The PDK used here is ASAP7 with modified .lib files: the timing, capacitance and power values were changed, while the .lef, .gds and wire RC files are unchanged. All results below are for the modified .lib, and differ from what the original PDK gives.

==> config.mk <==
export PLATFORM = asap7
export DESIGN_NAME = dmem_bridge_rv32
export DESIGN_NICKNAME = d
export VERILOG_FILES = /design/src/rtl/rv32_mem_pkg.sv /design/src/rtl/bus_wdog_rv32.sv /design/src/rtl/dmem_bridge_rv32.sv
export SDC_FILE = /design/constraint.sdc
export NUM_CORES = 1
export LEC_CHECK = 0
export ABC_AREA = 1
export BC_NLDM_LIB_FILES = /design/modified/asap7sc7p5t_AO_RVT_FF_nldm_211120.lib /design/modified/asap7sc7p5t_INVBUF_RVT_FF_nldm_220122.lib /design/modified/asap7sc7p5t_OA_RVT_FF_nldm_211120.lib /design/modified/asap7sc7p5t_SIMPLE_RVT_FF_nldm_211120.lib /design/modified/asap7sc7p5t_SEQ_RVT_FF_nldm_220123.lib
export BUFFER_PORTS_ARGS = -buffer_cell BUFx2_ASAP7_75t_R
export CAP_MARGIN = 20
export CORE_MARGIN = 1
export CORE_UTILIZATION = 52
export CORNER = BC
export CTS_CLUSTER_DIAMETER = 25
export DETAILED_ROUTE_END_ITERATION = 7
export PLACE_DENSITY = 0.92
export SLEW_MARGIN = 40
export SYNTH_ARGS = -nofsm -noshare
export SYNTH_HDL_FRONTEND = slang
export SYNTH_SLANG_ARGS = --single-unit
==> constraint.sdc <==
# times in ps, capacitances in fF
create_clock -name iCLK -period 570 [get_ports iCLK]
set_clock_uncertainty 15 [all_clocks]
set_input_delay 57 -clock iCLK [delete_from_list [all_inputs] [get_ports iCLK]]
set_output_delay 57 -clock iCLK [all_outputs]
set_load 3 [all_outputs]
==> src/rtl/rv32_mem_pkg.sv <==
// ============================================================================
// Module  : rv32_mem_pkg
// Brief   : Shared types, byte-enable constants and the alignment check for
//           the RV32 data-memory bridge.
// Revision: 1.0
// ============================================================================
`default_nettype none

package rv32_mem_pkg;

  localparam int ADDR_W_DEF = 32;
  localparam int DATA_W_DEF = 32;

  localparam logic [3:0] BE_BYTE0   = 4'b0001;
  localparam logic [3:0] BE_BYTE1   = 4'b0010;
  localparam logic [3:0] BE_BYTE2   = 4'b0100;
  localparam logic [3:0] BE_BYTE3   = 4'b1000;
  localparam logic [3:0] BE_HALF_LO = 4'b0011;
  localparam logic [3:0] BE_HALF_HI = 4'b1100;
  localparam logic [3:0] BE_WORD    = 4'b1111;

  typedef enum logic [1:0] {
    IDLE = 2'd0,
    REQ  = 2'd1,
    RESP = 2'd2
  } memState_t;

  // Only naturally aligned byte, halfword and word lane sets are legal;
  // an empty enable set is treated as misaligned as well.
  function automatic logic isMisaligned(input logic [3:0] be);
    case (be)
      BE_BYTE0, BE_BYTE1, BE_BYTE2, BE_BYTE3,
      BE_HALF_LO, BE_HALF_HI, BE_WORD: isMisaligned = 1'b0;
      default:                          isMisaligned = 1'b1;
    endcase
  endfunction

endpackage

`default_nettype wire

==> src/rtl/bus_wdog_rv32.sv <==
// ============================================================================
// Module  : bus_wdog_rv32
// Brief   : Bus request watchdog; oExpired flags the last allowed wait cycle.
// Revision: 1.0
// ============================================================================
`default_nettype none

module bus_wdog_rv32 #(
  parameter int LIMIT = 255,
  parameter int CNT_W = 8
) (
  input  logic iCLK,
  input  logic iRST,
  input  logic iClr,
  input  logic iEn,
  output logic oExpired
);

  localparam logic [CNT_W-1:0] c_lastCnt = CNT_W'(LIMIT - 1);

  logic [CNT_W-1:0] r_cnt;

  always_ff @(posedge iCLK or negedge iRST) begin
    if (!iRST) begin
      r_cnt <= '0;
    end else if (iClr) begin
      r_cnt <= '0;
    end else if (iEn) begin
      r_cnt <= r_cnt + 1'b1;
    end
  end

  // Counter holds the waits already seen, so this cycle is wait number LIMIT.
  assign oExpired = (r_cnt == c_lastCnt);

endmodule

`default_nettype wire

==> src/rtl/dmem_bridge_rv32.sv <==
// ============================================================================
// Module  : dmem_bridge_rv32
// Brief   : Core memory strobe to valid/ready bus bridge with stall and error
//           reporting. Optional bus timeout under macro BUS_TIMEOUT_EN.
// Revision: 1.0
// ============================================================================
`default_nettype none

module dmem_bridge_rv32
  import rv32_mem_pkg::*;
#(
  parameter int ADDR_W         = ADDR_W_DEF,
  parameter int DATA_W         = DATA_W_DEF,
  parameter int TIMEOUT_CYCLES = 255,
  parameter int TIMEOUT_W      = 8
) (
  input  logic              iCLK,
  input  logic              iRST,
  input  logic              iMEM,
  input  logic              iRW,
  input  logic [ADDR_W-1:0] iADDR,
  input  logic [DATA_W-1:0] iWDATA,
  input  logic [3:0]        iBE,
  output logic [DATA_W-1:0] oRDATA,
  output logic              oStallD,
  output logic              oERR,
  output logic              oBUS_VALID,
  output logic              oBUS_WE,
  output logic [ADDR_W-1:0] oBUS_ADDR,
  output logic [DATA_W-1:0] oBUS_WDATA,
  output logic [3:0]        oBUS_BE,
  input  logic              iBUS_READY,
  input  logic [DATA_W-1:0] iBUS_RDATA,
  input  logic              iBUS_ERR
);

  memState_t         r_state;
  logic [DATA_W-1:0] r_rdata;
  logic              r_err;
  logic              r_valid;
  logic              r_we;
  logic [ADDR_W-1:0] r_addr;
  logic [DATA_W-1:0] r_wdata;
  logic [3:0]        r_be;
  logic              w_misaligned;
  logic              w_timeout;

  assign w_misaligned = isMisaligned(iBE);

`ifdef BUS_TIMEOUT_EN
  logic w_wdogClr;
  logic w_wdogEn;

  assign w_wdogClr = (r_state == IDLE) && iMEM && !w_misaligned;
  assign w_wdogEn  = (r_state == REQ) && !iBUS_READY;

  bus_wdog_rv32 #(
    .LIMIT (TIMEOUT_CYCLES),
    .CNT_W (TIMEOUT_W)
  ) uWdog (
    .iCLK     (iCLK),
    .iRST     (iRST),
    .iClr     (w_wdogClr),
    .iEn      (w_wdogEn),
    .oExpired (w_timeout)
  );
`else
  assign w_timeout = 1'b0;
`endif

  always_ff @(posedge iCLK or negedge iRST) begin
    if (!iRST) begin
      r_state <= IDLE;
      r_rdata <= '0;
      r_err   <= 1'b0;
      r_valid <= 1'b0;
      r_we    <= 1'b0;
      r_addr  <= '0;
      r_wdata <= '0;
      r_be    <= '0;
    end else begin
      case (r_state)
        IDLE: begin
          if (iMEM) begin
            if (w_misaligned) begin
              r_err   <= 1'b1;
              r_rdata <= '0;
              r_state <= RESP;
            end else begin
              r_valid <= 1'b1;
              r_we    <= ~iRW;
              r_addr  <= {iADDR[ADDR_W-1:2], 2'b00};
              r_wdata <= iWDATA;
              r_be    <= iBE;
              r_err   <= 1'b0;
              r_state <= REQ;
            end
          end
        end
        REQ: begin
          // A handshake in the expiry cycle takes priority over the abort.
          if (iBUS_READY) begin
            r_rdata <= r_we ? '0 : iBUS_RDATA;
            r_err   <= iBUS_ERR;
            r_valid <= 1'b0;
            r_state <= RESP;
          end else if (w_timeout) begin
            r_rdata <= '0;
            r_err   <= 1'b1;
            r_valid <= 1'b0;
            r_state <= RESP;
          end
        end
        RESP:    r_state <= IDLE;
        default: r_state <= IDLE;
      endcase
    end
  end

  assign oStallD    = ((r_state == IDLE) && iMEM) || (r_state == REQ);
  assign oRDATA     = r_rdata;
  assign oERR       = r_err;
  assign oBUS_VALID = r_valid;
  assign oBUS_WE    = r_we;
  assign oBUS_ADDR  = r_addr;
  assign oBUS_WDATA = r_wdata;
  assign oBUS_BE    = r_be;

endmodule

`default_nettype wire

==> asap7_excerpts/config.mk <==
# From asap7/config.mk (excerpt)
# The design's config.mk overrides what is set with ?=.
export DONT_USE_CELLS          = *x1p*_ASAP7* *xp*_ASAP7*
export DONT_USE_CELLS          += SDF* ICG*
export MIN_ROUTING_LAYER       ?= M2
export MIN_CLK_ROUTING_LAYER   ?= M4
export MAX_ROUTING_LAYER       ?= M7
==> asap7_excerpts/tech.lef <==
# From asap7/lef/asap7_tech_1x_201209.lef (excerpt)
LAYER M1
  TYPE ROUTING ;
  DIRECTION VERTICAL ;
  PITCH 0.036 ;
  WIDTH 0.018 ;
END M1
LAYER M2
  TYPE ROUTING ;
  DIRECTION HORIZONTAL ;
  WIDTH 0.018 ;
  PITCH 0.045 0.036 ;
END M2
LAYER M3
  TYPE ROUTING ;
  DIRECTION VERTICAL ;
  PITCH 0.036 ;
  WIDTH 0.018 ;
END M3
LAYER M4
  TYPE ROUTING ;
  DIRECTION HORIZONTAL ;
  PITCH 0.048 ;
  WIDTH 0.024 ;
END M4
LAYER M5
  TYPE ROUTING ;
  DIRECTION VERTICAL ;
  PITCH 0.048 ;
  WIDTH 0.024 ;
END M5
LAYER M6
  TYPE ROUTING ;
  DIRECTION HORIZONTAL ;
  PITCH 0.064 ;
  WIDTH 0.032 ;
END M6
LAYER M7
  TYPE ROUTING ;
  DIRECTION VERTICAL ;
  PITCH 0.064 ;
  WIDTH 0.032 ;
  TYPE ROUTING ;
  DIRECTION VERTICAL ;
END M7
# From asap7/lef/asap7sc7p5t_28_R_1x_220121a.lef (excerpt)
SITE asap7sc7p5t
  CLASS CORE ;
  SIZE 0.054 BY 0.270 ;
END asap7sc7p5t
==> asap7_excerpts/setRC.tcl <==
# From asap7/setRC.tcl (excerpt)
# kohm/um and fF/um, for estimates until the routed wires are extracted.
set_layer_rc -layer M2 -resistance 4.62311E-02 -capacitance 1.84542E-01
set_layer_rc -layer M3 -resistance 3.63251E-02 -capacitance 1.53955E-01
set_layer_rc -layer M4 -resistance 2.03083E-02 -capacitance 1.89434E-01
set_layer_rc -layer M5 -resistance 1.93005E-02 -capacitance 1.71593E-01
set_layer_rc -layer M6 -resistance 1.18619E-02 -capacitance 1.76146E-01
set_layer_rc -layer M7 -resistance 1.25311E-02 -capacitance 1.47030E-01
set_wire_rc -signal -resistance 3.23151E-02 -capacitance 1.73323E-01
set_wire_rc -clock -resistance 5.13971E-02 -capacitance 1.44549E-01
==> asap7_excerpts/modified/cells.lib <==
/* modified .lib (not the original values) */
/* Excerpt of the modified library that the flow read. It holds, for a selection of cell families,
   the type with the most total area after synthesis of the first run. It also covers part of the
   worst setup path after synthesis of the first run. Some of that path's arcs have their delay
   table, with only the index points near the path's slews and loads. Further tables are examples,
   with their first few index points only. All files have the units and conditions of the first.
   Everything else is left out. */
/* /design/modified/asap7sc7p5t_AO_RVT_FF_nldm_211120.lib (modified) */
library (asap7sc7p5t_AO_RVT_FF_nldm_211120) {
  delay_model : table_lookup;
  capacitive_load_unit (1,ff);
  leakage_power_unit : "1pW";
  time_unit : "1ps";
  voltage_unit : "1V";
  input_threshold_pct_fall : 50;
  input_threshold_pct_rise : 50;
  nom_voltage : 0.77;
  output_threshold_pct_fall : 50;
  output_threshold_pct_rise : 50;
  slew_lower_threshold_pct_fall : 10;
  slew_lower_threshold_pct_rise : 10;
  slew_upper_threshold_pct_fall : 90;
  slew_upper_threshold_pct_rise : 90;
  lu_table_template (delay_template_7x7_x1) {
    variable_1 : input_net_transition;
    variable_2 : total_output_net_capacitance;
  }
  cell (AOI21x1_ASAP7_75t_R) {
    area : 0.11664;
    leakage_power () {
      value : 50.0914;
    }
    pin (Y) {
      direction : output;
      function : "(!A1 * !B) + (!A2 * !B)";
      timing () {
        related_pin : "A1";
        timing_sense : negative_unate;
        timing_type : combinational;
        cell_rise (delay_template_7x7_x1) {
          index_1 ("5, 10");
          index_2 ("0.36, 0.72, 1.44");
          values ( \
            "8.53444, 10.0162, 12.8396", \
            "9.87894, 11.5263, 14.3985" \
          );
        }
      }
    }
    pin (A1) {
      direction : input;
      capacitance : 1.1902;
    }
    pin (A2) {
      direction : input;
      capacitance : 1.04618;
    }
    pin (B) {
      direction : input;
      capacitance : 1.19196;
    }
  }
}
/* /design/modified/asap7sc7p5t_INVBUF_RVT_FF_nldm_220122.lib (modified) */
library (asap7sc7p5t_INVBUF_RVT_FF_nldm_211120) {
  lu_table_template (delay_template_7x7_x1) {
    variable_1 : input_net_transition;
    variable_2 : total_output_net_capacitance;
  }
  cell (BUFx2_ASAP7_75t_R) {
    area : 0.0729;
    leakage_power () {
      value : 36.531;
    }
    pin (Y) {
      direction : output;
      function : "A";
    }
    pin (A) {
      direction : input;
      capacitance : 0.559731;
    }
  }
  cell (BUFx6f_ASAP7_75t_R) {
    area : 0.1458;
    pin (Y) {
      direction : output;
      function : "A";
      timing () {
        related_pin : "A";
        timing_sense : positive_unate;
        timing_type : combinational;
        cell_fall (delay_template_7x7_x1) {
          index_1 ("5, 10, 20");
          index_2 ("11.52, 23.04");
          values ( \
            "30.3037, 39.4927", \
            "33.538, 42.7085", \
            "39.3026, 48.4679" \
          );
        }
      }
    }
    pin (A) {
      direction : input;
      capacitance : 1.29317;
    }
  }
  cell (INVx1_ASAP7_75t_R) {
    area : 0.04374;
    leakage_power () {
      value : 16.9604;
    }
    pin (Y) {
      direction : output;
      function : "!A";
      timing () {
        related_pin : "A";
        timing_sense : negative_unate;
        timing_type : combinational;
        cell_rise (delay_template_7x7_x1) {
          index_1 ("5, 10");
          index_2 ("0.72, 1.44");
          values ( \
            "9.26651, 12.79", \
            "11.9035, 15.7903" \
          );
        }
      }
    }
    pin (A) {
      direction : input;
      capacitance : 0.464927;
    }
  }
}
/* /design/modified/asap7sc7p5t_OA_RVT_FF_nldm_211120.lib (modified) */
library (asap7sc7p5t_OA_RVT_FF_nldm_211120) {
  lu_table_template (delay_template_7x7_x1) {
    variable_1 : input_net_transition;
    variable_2 : total_output_net_capacitance;
  }
  cell (OAI21x1_ASAP7_75t_R) {
    area : 0.11664;
    leakage_power () {
      value : 44.8716;
    }
    pin (Y) {
      direction : output;
      function : "(!A1 * !A2) + (!B)";
      timing () {
        related_pin : "A1";
        timing_sense : negative_unate;
        timing_type : combinational;
        cell_rise (delay_template_7x7_x1) {
          index_1 ("5, 10, 20");
          index_2 ("0.72, 1.44");
          values ( \
            "13.4184, 16.7905", \
            "16.068, 19.3871", \
            "20.4897, 24.5951" \
          );
        }
      }
    }
    pin (A1) {
      direction : input;
      capacitance : 1.14007;
    }
    pin (A2) {
      direction : input;
      capacitance : 0.992606;
    }
    pin (B) {
      direction : input;
      capacitance : 1.26858;
    }
  }
}
/* /design/modified/asap7sc7p5t_SIMPLE_RVT_FF_nldm_211120.lib (modified) */
library (asap7sc7p5t_SIMPLE_RVT_FF_nldm_250407) {
  lu_table_template (delay_template_7x7) {
    variable_1 : input_net_transition;
    variable_2 : total_output_net_capacitance;
  }
  power_lut_template (power_template_7x7) {
    variable_1 : input_transition_time;
    variable_2 : total_output_net_capacitance;
  }
  cell (AND2x2_ASAP7_75t_R) {
    area : 0.08748;
    cell_leakage_power : 52.092;
    leakage_power () {
      value : 52.092;
    }
    pin (Y) {
      direction : output;
      function : "(A * B)";
      timing () {
        related_pin : "B";
        timing_sense : positive_unate;
        timing_type : combinational;
        cell_rise (delay_template_7x7) {
          index_1 ("5, 10, 20");
          index_2 ("1.44, 2.88");
          values ( \
            "15.2802, 17.9172", \
            "16.8078, 19.4333", \
            "19.6077, 22.2319" \
          );
        }
      }
    }
    pin (A) {
      direction : input;
      capacitance : 0.486353;
    }
    pin (B) {
      direction : input;
      capacitance : 0.496229;
    }
  }
  cell (NAND2x1_ASAP7_75t_R) {
    area : 0.08748;
    cell_leakage_power : 41.623;
    leakage_power () {
      value : 41.623;
    }
    pin (Y) {
      direction : output;
      function : "(!A) + (!B)";
      timing () {
        related_pin : "B";
        timing_sense : negative_unate;
        timing_type : combinational;
        cell_rise (delay_template_7x7) {
          index_1 ("10, 20, 40");
          index_2 ("0.72, 1.44");
          values ( \
            "11.1595, 14.1804", \
            "14.3661, 18.3612", \
            "19.0615, 24.2957" \
          );
        }
      }
      internal_power () {
        related_pin : "B";
        rise_power (power_template_7x7) {
          index_1 ("5, 10");
          index_2 ("0.72, 1.44");
          values ( \
            "0.225323, 0.246351", \
            "0.205508, 0.223752" \
          );
        }
      }
    }
    pin (A) {
      direction : input;
      capacitance : 1.08977;
    }
    pin (B) {
      direction : input;
      capacitance : 1.09136;
    }
  }
  cell (NOR2x1_ASAP7_75t_R) {
    area : 0.08748;
    cell_leakage_power : 24.3126;
    leakage_power () {
      value : 24.3126;
    }
    pin (Y) {
      direction : output;
      function : "(!A * !B)";
      timing () {
        related_pin : "A";
        timing_sense : negative_unate;
        timing_type : combinational;
        cell_rise (delay_template_7x7) {
          index_1 ("5, 10, 20");
          index_2 ("0.72, 1.44");
          values ( \
            "12.9738, 16.5859", \
            "15.3041, 19.0315", \
            "18.3064, 22.7505" \
          );
        }
      }
    }
    pin (A) {
      direction : input;
      capacitance : 1.07855;
    }
    pin (B) {
      direction : input;
      capacitance : 1.09315;
    }
  }
  cell (OR2x2_ASAP7_75t_R) {
    area : 0.08748;
    pin (Y) {
      direction : output;
      function : "(A) + (B)";
      timing () {
        related_pin : "A";
        timing_sense : positive_unate;
        timing_type : combinational;
        cell_fall (delay_template_7x7) {
          index_1 ("5, 10");
          index_2 ("1.44, 2.88");
          values ( \
            "16.9526, 19.4588", \
            "18.1622, 20.6664" \
          );
        }
      }
    }
    pin (A) {
      direction : input;
      capacitance : 0.407624;
    }
    pin (B) {
      direction : input;
      capacitance : 0.40615;
    }
  }
  cell (OR4x1_ASAP7_75t_R) {
    area : 0.10206;
    cell_leakage_power : 27.9989;
    leakage_power () {
      value : 27.9989;
    }
    pin (Y) {
      direction : output;
      function : "(A) + (B) + (C) + (D)";
      internal_power () {
        related_pin : "D";
        rise_power (power_template_7x7) {
          index_1 ("5, 10, 20");
          index_2 ("0.72, 1.44, 2.88");
          values ( \
            "0.290428, 0.299884, 0.308518", \
            "0.287912, 0.297525, 0.305472", \
            "0.284699, 0.29143, 0.299344" \
          );
        }
      }
    }
    pin (A) {
      direction : input;
      capacitance : 0.46642;
    }
    pin (B) {
      direction : input;
      capacitance : 0.435688;
    }
    pin (C) {
      direction : input;
      capacitance : 0.434757;
    }
    pin (D) {
      direction : input;
      capacitance : 0.447615;
    }
  }
  cell (TIEHIx1_ASAP7_75t_R) {
    area : 0.04374;
    cell_leakage_power : 0.415126;
    leakage_power () {
      value : 0.415126;
    }
    pin (H) {
      direction : output;
      function : "1";
    }
  }
}
/* /design/modified/asap7sc7p5t_SEQ_RVT_FF_nldm_220123.lib (modified) */
library (asap7sc7p5t_SEQ_RVT_FF_nldm_220123) {
  lu_table_template (delay_template_7x7) {
    variable_1 : input_net_transition;
    variable_2 : total_output_net_capacitance;
  }
  power_lut_template (passive_power_template_7x1) {
    variable_1 : input_transition_time;
  }
  cell (DFFASRHQNx1_ASAP7_75t_R) {
    area : 0.37908;
    leakage_power () {
      value : 123.936;
    }
    pin (QN) {
      direction : output;
      function : "IQN";
      timing () {
        related_pin : "CLK";
        timing_sense : non_unate;
        timing_type : rising_edge;
        cell_rise (delay_template_7x7) {
          index_1 ("5, 10");
          index_2 ("0.72, 1.44, 2.88");
          values ( \
            "38.7911, 42.4996, 48.6207", \
            "40.382, 44.1011, 50.2251" \
          );
        }
      }
    }
    pin (CLK) {
      direction : input;
      capacitance : 0.483026;
      internal_power () {
        when : "(!D * !RESETN * !SETN * !QN)";
        rise_power (passive_power_template_7x1) {
          index_1 ("5, 10");
          values ( \
            "0.36795, 0.362626" \
          );
        }
      }
    }
    pin (D) {
      direction : input;
      capacitance : 0.598492;
    }
    pin (RESETN) {
      direction : input;
      capacitance : 0.770793;
    }
    pin (SETN) {
      direction : input;
      capacitance : 1.11788;
    }
    ff (IQN,IQNN) {
      clear : "!SETN";
      clocked_on : "CLK";
      next_state : "!D";
      preset : "!RESETN";
    }
  }
}
Results with the modified .lib:
Cells and area after synthesis of the first run, for the excerpt's cell types:

Instances and area
* DFFASRHQNx1: count 103, area 39.045 um^2
* OR4x1: count 100, area 10.206 um^2
* NAND2x1: count 103, area 9.010 um^2
* AND2x2: count 72, area 6.299 um^2
* INVx1: count 118, area 5.161 um^2
* OAI21x1: count 35, area 4.082 um^2
* BUFx2: count 41, area 2.989 um^2
* OR2x2: count 4, area 0.350 um^2
* BUFx6f: count 2, area 0.292 um^2
* NOR2x1: count 3, area 0.262 um^2
* AOI21x1: count 2, area 0.233 um^2
* TIEHIx1: count 1, area 0.044 um^2
* types not in the excerpt (9): count 68, area 5.905 um^2
* all cells: count 652, area 83.879 um^2

Slew, load and delay along the worst setup path after synthesis of the first run:

Ideal clock, no wire load.

* kind: input to register
* arrival at the input port: 57.0 ps

Arcs
* OR2x2: timing arc A to Y, edges fall to fall, input slew 0.0 ps, fanout 2, load capacitance 1.56 fF, cell delay 15.9 ps
* AND2x2: timing arc A to Y, edges fall to fall, input slew 8.4 ps, fanout 2, load capacitance 1.57 fF, cell delay 17.0 ps
* AND2x2: timing arc A to Y, edges fall to fall, input slew 8.0 ps, fanout 1, load capacitance 0.47 fF, cell delay 15.0 ps
* OR4x1: timing arc A to Y, edges fall to fall, input slew 5.2 ps, fanout 1, load capacitance 0.67 fF, cell delay 22.0 ps
* BUFx3: timing arc A to Y, edges fall to fall, input slew 10.0 ps, fanout 6, load capacitance 4.09 fF, cell delay 31.3 ps
* BUFx6f: timing arc A to Y, edges fall to fall, input slew 19.1 ps, fanout 10, load capacitance 12.34 fF, cell delay 39.5 ps
* BUFx12f: timing arc A to Y, edges fall to fall, input slew 26.7 ps, fanout 10, load capacitance 10.91 fF, cell delay 37.7 ps
* NAND2x1: timing arc B to Y, edges fall to rise, input slew 18.2 ps, fanout 1, load capacitance 0.50 fF, cell delay 12.6 ps
* AND2x2: timing arc B to Y, edges rise to rise, input slew 16.8 ps, fanout 1, load capacitance 0.60 fF, cell delay 17.2 ps

* data arrival time: 265.0 ps
* data required time: 539.6 ps
* setup slack: 274.6 ps

Results with the modified .lib:
==> results by group, run 1 <==
Run status
  • Run status: complete, no violations

Logic synthesis
  • Seq/Total Area, Yosys: 0.4655
  • Synth Area per Inst: 0.1286 um2
  • Top post-synthesis cells by area: DFFASRHQNx1, OR4x1, NAND2x1
  • Synth warn: 1
  • Synth area leader: DFFASRHQNx1
  • Top cell type's share of synthesized area: 0.4655
  • Synthesized area: 83.88 um2
  • Number of synthesized register bits: approximately 100
  • Synth unique cells: 21
  • Cells after Synth: 652

Drt
  • Wl on M2: 639 um
  • Drt total wl: 2106 um
  • Vias: 7,202
  • DRT Pass-1 Iters: 4
  • M3 routed WL: 1036 um
  • Avg WL per Cell: 1.847 um
  • DRT antenna net count: 0
  • WL M4: 305 um
  • 1st-iter DRT viols: 180
  • Drt drc: 0
  • Via density: approximately 6.3

Floorplanning
  • Die Footprint: 216.1 um2
  • # rows: 46
  • Die height: 14.70 um
  • Ports: 210
  • Core area: 156.9 um2
  • Initial Util: 0.5345
  • DIE WIDTH: 14.70 um

STA
  • Final period demand of the worst path: about 380 ps
  • Slew Viols, Final: 0
  • Worst-Margin Slew: 195.4 ps
  • Final Hold Fails: 0
  • Tcrit/Tclk final: 0.6598
  • Max-slew headroom: 0.3894
  • Final setup fails: 0
  • Fmax: between 2000 and 3000 MHz
  • RSZ-0062 raised after global routing: false
  • Setup tns final: 0 ps
  • Final Worst Setup Slack: 193.9 ps

Final layout
  • Area of the multi-input gates: 33.67 um2
  • Area grow syn2layout: 36.55%
  • Reg area: just under 40 um2
  • Util after Layout: 0.7298
  • Layout Nets: 1,149
  • Most common cell after layout, fill and taps aside: BUFx2
  • Antenna Cells: 0
  • Filler cell count: around 750
  • Non-filler cells, final: 1,140
  • Share of cells above drive strength 1: 0.4284
  • Commonest cells after routing, fill and taps aside: BUFx2, INVx1, DFFASRHQNx1, TIEHIx1, NAND2x1

Pwr
  • NetSw: 0.5477 mW
  • Switching part of the total: 0.3745
  • Int Pwr: 0.9149 mW
  • Part of the power in registers: 0.373
  • Pleak: around 32 nW
  • Maximum vdd ir drop: 2.873 mV
  • Comb pwr share: 0.521
  • Pwr dens: 12,770 mW/mm2
  • Clock power frac: 0.105

Placed design
  • Detailed Place HPWL: 1353 um
  • Number of port buffers: approximately 200
  • Placed Cells: 1,013
  • Placement Setup Slack: roughly 160 ps
  • Gp weighted congestion: ~0.57

Clock tree
  • Worst-path clk slew: 40 ps
  • Worst-skew pair later-pin latency: 97 ps
  • Clk sink count: 103
  • H-tree depth: 3
  • Num CTS Buffers: 9
  • Root buf cell: BUFx4
  • Max Buffers Root-to-Sink: 2
  • Post-CTS resize count: 0
  • CTS tree: done

GRT
  • Largest net degree at the start of global routing: 76
  • Grt total ovfl: 0
  • Vias in the first global route: 6,918
  • Global-route wire length before repair: 3300 um
  • Total Routing Usage GR: 0.1185

Critical path
  • Startpoint types: flop
  • CP top delay family: buffers and inverters
  • Setup Crit Path Kind: reg2reg
  • Setup crit end kind: flop
  • Crit path DAT: around 440 ps
  • Req. time, crit path: 637 ps
  • Crit-path slowest cell: DFFASRHQNx1
  • Worst reg-to-reg path cell count: 7
  • Max incr delay on CP: 80 ps
  • Maximum fanout along the worst path: 18
  • Critical path depth: 7
  • Reg2reg setup slack: just under 200 ps
  • CP Cell Sequence: INVx3, OA21x2, NAND2x2, BUFx10, BUFx12, OR3x1, NAND2x1
  • CP Buf/Inv Count: 3

Flow run
  • Max Cap Viol: 0

Min path
  • Min-Delay Path Depth: 4
  • Worst min path class: in2reg
[routing by layer]
metal  share of wire  track usage
M5             0.057      0.04888
M2              0.30       0.2516
M6           0.00095     0.001195
M4              0.14      0.04188
M7                 0    0.0002671
M3              0.49       0.2392
[timing repair]
item                                   CTS  global route
hold buffers                           104             3
setup buffers                            0             0
endpoints found under the hold margin  152            21
[power by group through the flow]
stage	combinational (mW)	sequential [mW]	clock [mW]
global route	0.792	0.552	0.162
global placement	0.703	0.552	0
detailed placement	0.734	0.551	0
CTS	0.752	0.544	0.155
finish	0.763	0.546	0.154
floorplan	0.541	0.540	0
[tightest hold or removal path, cell delays in order]
cell and delay [ps]:
BUFx2 20, BUFx2 25, OR4x1 25, AND2x2 15
[worst paths after layout]
kind,from,to
max in group asynchronous,iRST,oRDATA[14]
worst min register to register,oBUS_VALID,oBUS_VALID
worst max-delay path,r_state[0],oRDATA[17]
worst max register to register,r_state[0],oRDATA[17]
min in group asynchronous,iRST,oRDATA[26]
worst min-delay path,iWDATA[20],oBUS_WDATA[20]
[sequential cells by signal (all words and copies together) (netlist names)]
signal      flops
oBUS_WDATA     32
oRDATA         32
oBUS_ADDR      30
oBUS_BE         4
r_state         2
oBUS_VALID      1
oBUS_WE         1
oERR            1
[cells in the mapped netlist, drive strengths merged]
master and n:
AND2 72, AND3 1, AOI21 2, BUF 54, DFFASRHQN 103, INV 139, NAND2 104, NOR2 3
OA21 1, OAI21 35, OR2 4, OR3 32, OR4 100, TIEHI 1, TIELO 1
[cell families after synthesis]
| group | Yosys count | synth area share |
|---|---|---|
| flops | 103 | 0.4655 |
| simple gates | 316 | 0.3476 |
| buf+inv | 193 | 0.1331 |
| compound gates | 38 | 0.05267 |
| other cells | 2 | 0.001043 |
[stage by stage]
stage	hold WS (ps)	area (um2)	power (mW)
finish	11.13	114.5	1.463
global route	3.171	114.5	1.506
CTS	8.044	113.1	1.451
detailed placement	30.59	103.9	1.285
global placement	29.86	102.1	1.255
floorplan	24.25	88.38	1.081
[layout make-up]
cell class                 instances  share of cell area
tap                               92             0.02342
clock inverter                     6            0.003055
clock buffer                      10             0.01082
sequential                       103              0.3409
inverter                         139             0.05626
tie                              105             0.04010
multi-input combinational        354              0.2939
timing repair buffer             331              0.2315
Note: power is estimated with default switching activity, not from simulation.
==> run 2: changes to the inputs <==
- clock period: 570 -> 357 ps (I/O delays scaled with it)
Results with the modified .lib:
==> run 2 against run 1 <==
Net effect:
- global-route usage grew 1.5 points
- critical endpoint is now oBUS_WE
- setup slack lost 180 ps
- register-to-register slack lost 160 ps
- critical path type is now reg2out
- die area is the same
- routed wire length grew 15%
- combinational power grew 69%
- non-clock buffer count grew 116
- largest power group unchanged
- clock power grew 130%
- sequential share of layout area shrank 2.4 points
- core utilization grew 5.6 points
- clock-buffer cell count grew 3
==> results by group, run 2 (synthesis results as in run 1) <==
Clock tree
  • H-tree depth: 3
  • Root buf cell: BUFx4
  • Post-CTS resize count: 0
  • CTS tree: done
  • Worst-skew pair later-pin latency: 100 ps
  • Worst-path clk slew: 44 ps
  • Clk sink count: 103
  • Num CTS Buffers: 9
  • Max Buffers Root-to-Sink: 2

GRT
  • Vias in the first global route: 7,680
  • Global-route wire length before repair: 3679 um
  • Total Routing Usage GR: 0.1333
  • Grt total ovfl: 0
  • Largest net degree at the start of global routing: 68

STA
  • Final Worst Setup Slack: 12.27 ps
  • Tcrit/Tclk final: 0.9656
  • Max-slew headroom: 0.5534
  • Final setup fails: 0
  • Final period demand of the worst path: approximately 340 ps
  • Fmax: between 2000 and 3000 MHz
  • Final Hold Fails: 0
  • RSZ-0062 raised after global routing: false
  • Setup tns final: 0 ps
  • Slew Viols, Final: 0
  • Worst-Margin Slew: 142.9 ps

Floorplanning
  • Initial Util: 0.5345
  • Ports: 210
  • # rows: 46
  • Die Footprint: 216.1 um2
  • DIE WIDTH: 14.70 um
  • Die height: around 15 um
  • Core area: 156.9 um2

Final layout
  • Filler cell count: roughly 630
  • Share of cells above drive strength 1: 0.4871
  • Antenna Cells: 0
  • Reg area: 39.05 um2
  • Area grow syn2layout: 47.00%
  • Layout Nets: ~1.3k
  • Area of the multi-input gates: 33.67 um2
  • Non-filler cells, final: 1,256
  • Commonest cells after routing, fill and taps aside: BUFx2, INVx1, DFFASRHQNx1, TIEHIx1, NAND2x1
  • Most common cell after layout, fill and taps aside: BUFx2

Run status
  • Run status: complete, no violations

Drt
  • Drt drc: 0
  • Avg WL per Cell: approximately 1.9 um
  • DRT Pass-1 Iters: 4
  • Wl on M2: 682 um
  • M3 routed WL: roughly 1200 um
  • Vias: 8,056
  • Via density: 6.414
  • DRT antenna net count: 0
  • WL M4: 342 um
  • Drt total wl: 2419 um
  • 1st-iter DRT viols: 270

Pwr
  • Maximum vdd ir drop: 6.210 mV
  • Pleak: 33.87 nW
  • Pwr dens: roughly 20,000 mW/mm2

Placed design
  • Gp weighted congestion: 0.5787
  • Number of port buffers: just over 200
  • Placement Setup Slack: around 49 ps
  • Placed Cells: 1,017
  • Detailed Place HPWL: 1360 um

Critical path
  • Startpoint types: flop
  • Setup Crit Path Kind: reg2out
  • Crit-path slowest cell: INVx1
  • CP Buf/Inv Count: 3
  • Max incr delay on CP: 62 ps
  • CP top delay family: buffers and inverters
  • Crit path DAT: 294 ps
  • Maximum fanout along the worst path: 16
  • CP Cell Sequence: INVx1, BUFx6f, BUFx2
  • Req. time, crit path: 306 ps
  • Setup crit end kind: primary output

Flow run
  • Max Cap Viol: 0

Min path
  • Worst min path class: in2reg
-- run 2: cell types whose count changed in the layout (fill, tap and decap cells not counted), sizes merged --
| cell | delta |
|---|---|
| BUF | +119 |
| CKINVDC | +1 |
| INV | -4 |
-- run 2: layout make-up --
| class | count | area share |
|---|---|---|
| clock inverters | 3 | 0.003902 |
| repair buffers | 447 | 0.2774 |
| tie cells | 105 | 0.03725 |
| flip-flops and latches | 103 | 0.3167 |
| clock buffers | 13 | 0.01786 |
| multi-input cells | 354 | 0.2730 |
| inverters | 139 | 0.05215 |
| well taps | 92 | 0.02176 |
-- run 2: per-stage QoR --
stage                       util  power [mW]  instance area, um2  hold WS (ps)
after CTS                 0.7751       2.458               121.6        -36.43
after global placement    0.6603       2.020               103.6         29.93
after floorplan                -       1.726               88.38         2.951
after detailed placement  0.6603       2.032               103.6         30.70
after global routing      0.7857       2.584               123.3         6.211
final                     0.7857       2.520               123.3         8.823
-- run 2: report_power, final --
| group | switching, mW | internal [mW] | leakage, nW | total (mW) |
|---|---|---|---|---|
| combinational | 0.645 | 0.649 | 25.2 | 1.29 |
| clock | 0.156 | 0.199 | 0.944 | 0.355 |
| sequential | 0.125 | 0.747 | 7.78 | 0.872 |
| total | 0.925 | 1.60 | 33.9 | 2.52 |
-- run 2: tightest hold or removal path, stage by stage --
cell	delay, ps
BUFx2	22
INVx2	11
OR4x2	29
OAI21x1	15
BUFx2	28
-- run 2: timing repair --
action                                  4_1_cts  5_1_grt
setup buffers                                 1        0
hold endpoints to repair                    134        4
hold buffers                                209        9
endpoints found under the setup margin        1        0
-- run 2: final timing paths --
path,start,end,slack [ps],depth (start not counted)
worst min-delay path,iMEM,r_state[0],9,5
worst max-delay path,oBUS_WE,oBUS_WE,12,3
min in group asynchronous,iRST,oBUS_WDATA[11],22,4
worst max register to register,r_state[0],oRDATA[12],34,6
max in group asynchronous,iRST,oBUS_BE[0],245,4
worst min register to register,oBUS_VALID,oBUS_VALID,31,1
-- run 2: routing by layer --
layer / vias to the layer above / part of all wire / track usage
M5: 2 / 0.060 / 0.05450
M6: 2 / 0 / 0
M1: 2944 / - / -
M7: - / 0 / 0
M2: 4188 / 0.28 / 0.2641
M3: 776 / 0.52 / 0.2873
M4: 144 / 0.14 / 0.04504
==> run 3: changes to the inputs <==
- clock period: 357 -> 386 ps (I/O delays scaled with it)
Results with the modified .lib:
==> run 3 against run 2 <==
Net effect:
- sequential share of layout area is 0.23 points higher
- non-clock buffer count is 11 lower
- hold slack better by 2.2 ps
- cell count is 0.88% lower
- via count is 1.1% lower
- setup slack better by 31 ps
- clock-buffer cell count is 2 lower
- critical path depth is 3 higher
- routed wire length is 0.37% lower
- cell area is 0.72% lower
- register-to-register slack better by 9.6 ps
- core utilization is 0.57 points lower
==> results by group, run 3 (synthesis results as in run 1) <==
GRT
  • Grt total ovfl: 0
  • Global-route wire length before repair: 3687 um
  • Largest net degree at the start of global routing: 68
  • Total Routing Usage GR: 0.1346
  • Vias in the first global route: about 7.6k

STA
  • Final Worst Setup Slack: between 40 and 50 ps
  • Final hold slack: between 10 and 15 ps
  • RSZ-0062 raised after global routing: false
  • Worst-Margin Slew: between 100 and 150 ps
  • Final period demand of the worst path: between 300 and 400 ps
  • Fmax: 2917 MHz
  • Slew Viols, Final: 0
  • Final Hold Fails: 0
  • Final setup fails: 0
  • Setup tns final: 0 ps
  • Tcrit/Tclk final: 0.8882
  • Max-slew headroom: 0.5593

Final layout
  • Util after Layout: 0.7800
  • Layout Nets: about 1.3k
  • Post-route design area: 122.4 um2
  • Share of cells above drive strength 1: 0.4822
  • Filler cell count: 609
  • Most common cell after layout, fill and taps aside: BUFx2
  • Commonest cells after routing, fill and taps aside: BUFx2, INVx1, DFFASRHQNx1, TIEHIx1, NAND2x1
  • Area grow syn2layout: 45.94%
  • Antenna Cells: 0
  • Reg area: 39.05 um2
  • Area of the multi-input gates: 33.67 um2

Drt
  • 1st-iter DRT viols: 177
  • Vias: 7,967
  • Via density: 6.399
  • Drt total wl: about 2400 um
  • Avg WL per Cell: 1.936 um
  • DRT antenna net count: 0
  • Drt drc: 0
  • DRT Pass-1 Iters: 4

Critical path
  • Maximum fanout along the worst path: 35
  • Req. time, crit path: 455 ps
  • Crit path DAT: approximately 410 ps
  • Setup crit end kind: flop
  • Worst r2r dst: oRDATA[29]
  • Startpoint types: flop
  • Reg2reg setup slack: around 43 ps
  • Reg-to-reg startpoint: r_state[0]
  • Setup Crit Path Kind: reg2reg
  • Worst reg-to-reg path cell count: 6

Floorplanning
  • Ports: 210
  • Die Footprint: 216.1 um2
  • # rows: 46
  • Die height: 14.70 um
  • DIE WIDTH: 14.70 um
  • Initial Util: 0.5345
  • Core area: 156.9 um2

Placed design
  • Gp weighted congestion: between 0.5 and 0.6
  • Placement Setup Slack: 58.55 ps
  • Detailed Place HPWL: roughly 1300 um
  • Placed Area: 103.7 um2
  • Number of port buffers: between 200 and 250

Min path
  • Min-Delay Path Depth: 5
  • Worst min path class: in2reg
  • Min-delay src: iMEM
  • Hold path endpoint: oBUS_WDATA[28]

Flow run
  • Max Cap Viol: 0

Clock tree
  • H-tree depth: 3
  • Worst-skew pair later-pin latency: about 100 ps
  • Max Buffers Root-to-Sink: 2
  • Post-CTS setup buffer count: 0
  • Num CTS Buffers: 9
  • Worst-path clk slew: 43 ps
  • Clk sink count: 103
  • CTS tree: done
  • Root buf cell: BUFx4
  • CTS Hold Buffers Added: 207

Pwr
  • Maximum vdd ir drop: 4.372 mV
  • Pleak: 33.55 nW
  • Pwr dens: ~18,000 mW/mm2

Run status
  • Run status: complete, no violations
-- run 3: cell count changes in the layout (fill, tap and decap cells not counted) --
cell and delta:
BUFx2 -11, BUFx16f -2, CKINVDCx5p33 +1, BUFx8 +1, INVx4 +1, BUFx10 -1, BUFx12f +1, BUFx3 -1
-- run 3: how the worst max path moves through the flow --
stage               start              to  slack [ps]  cells after the start
2_1_floorplan  r_state[0]  oBUS_WDATA[13]          99                      8
3_3_place_gp       iBE[0]  oBUS_WDATA[13]          61                      8
3_5_place_dp       iBE[0]   oBUS_ADDR[20]          59                      8
4_1_cts        r_state[0]            oERR          54                      7
5_1_grt        r_state[0]      oRDATA[29]          35                      6
6_report       r_state[0]      oRDATA[29]          43                      6
-- run 3: report_power, final --
part	switching, mW	internal [mW]	total (mW)
combinational	0.592	0.579	1.17
clock	0.139	0.133	0.272
sequential	0.116	0.691	0.807
total	0.847	1.40	2.25
-- run 3: stage by stage --
stage | cells | total power, mW
3_5_place_dp | 1018 | 1.879
3_3_place_gp | 1018 | 1.868
4_1_cts | 1241 | 2.196
6_report | 1245 | 2.250
2_1_floorplan | 755 | 1.596
5_1_grt | 1245 | 2.307
-- run 3: routing by layer --
layer	track usage	routed length, um
M7	0	0
M4	0.04560	356
M6	0	0
M5	0.05275	141
M2	0.2700	692
M3	0.2892	1219
-- run 3: layout make-up --
type / instances / area share
Sequential cell: 103 / 0.3190
Tie cell: 105 / 0.03752
Clock inverter: 5 / 0.007265
Clock buffer: 11 / 0.01274
Tap cell: 92 / 0.02192
Timing Repair Buffer: 436 / 0.2741
Inverter: 139 / 0.05252
Multi-Input combinational cell: 354 / 0.2750
-- run 3: worst max-delay path: stages (launching register included) --
cell and delay (ps):
DFFASRHQNx1 57, BUFx3 68, OR2x2 33, NAND2x2 16
BUFx3 78, OAI21x1 28, NAND2x1 23
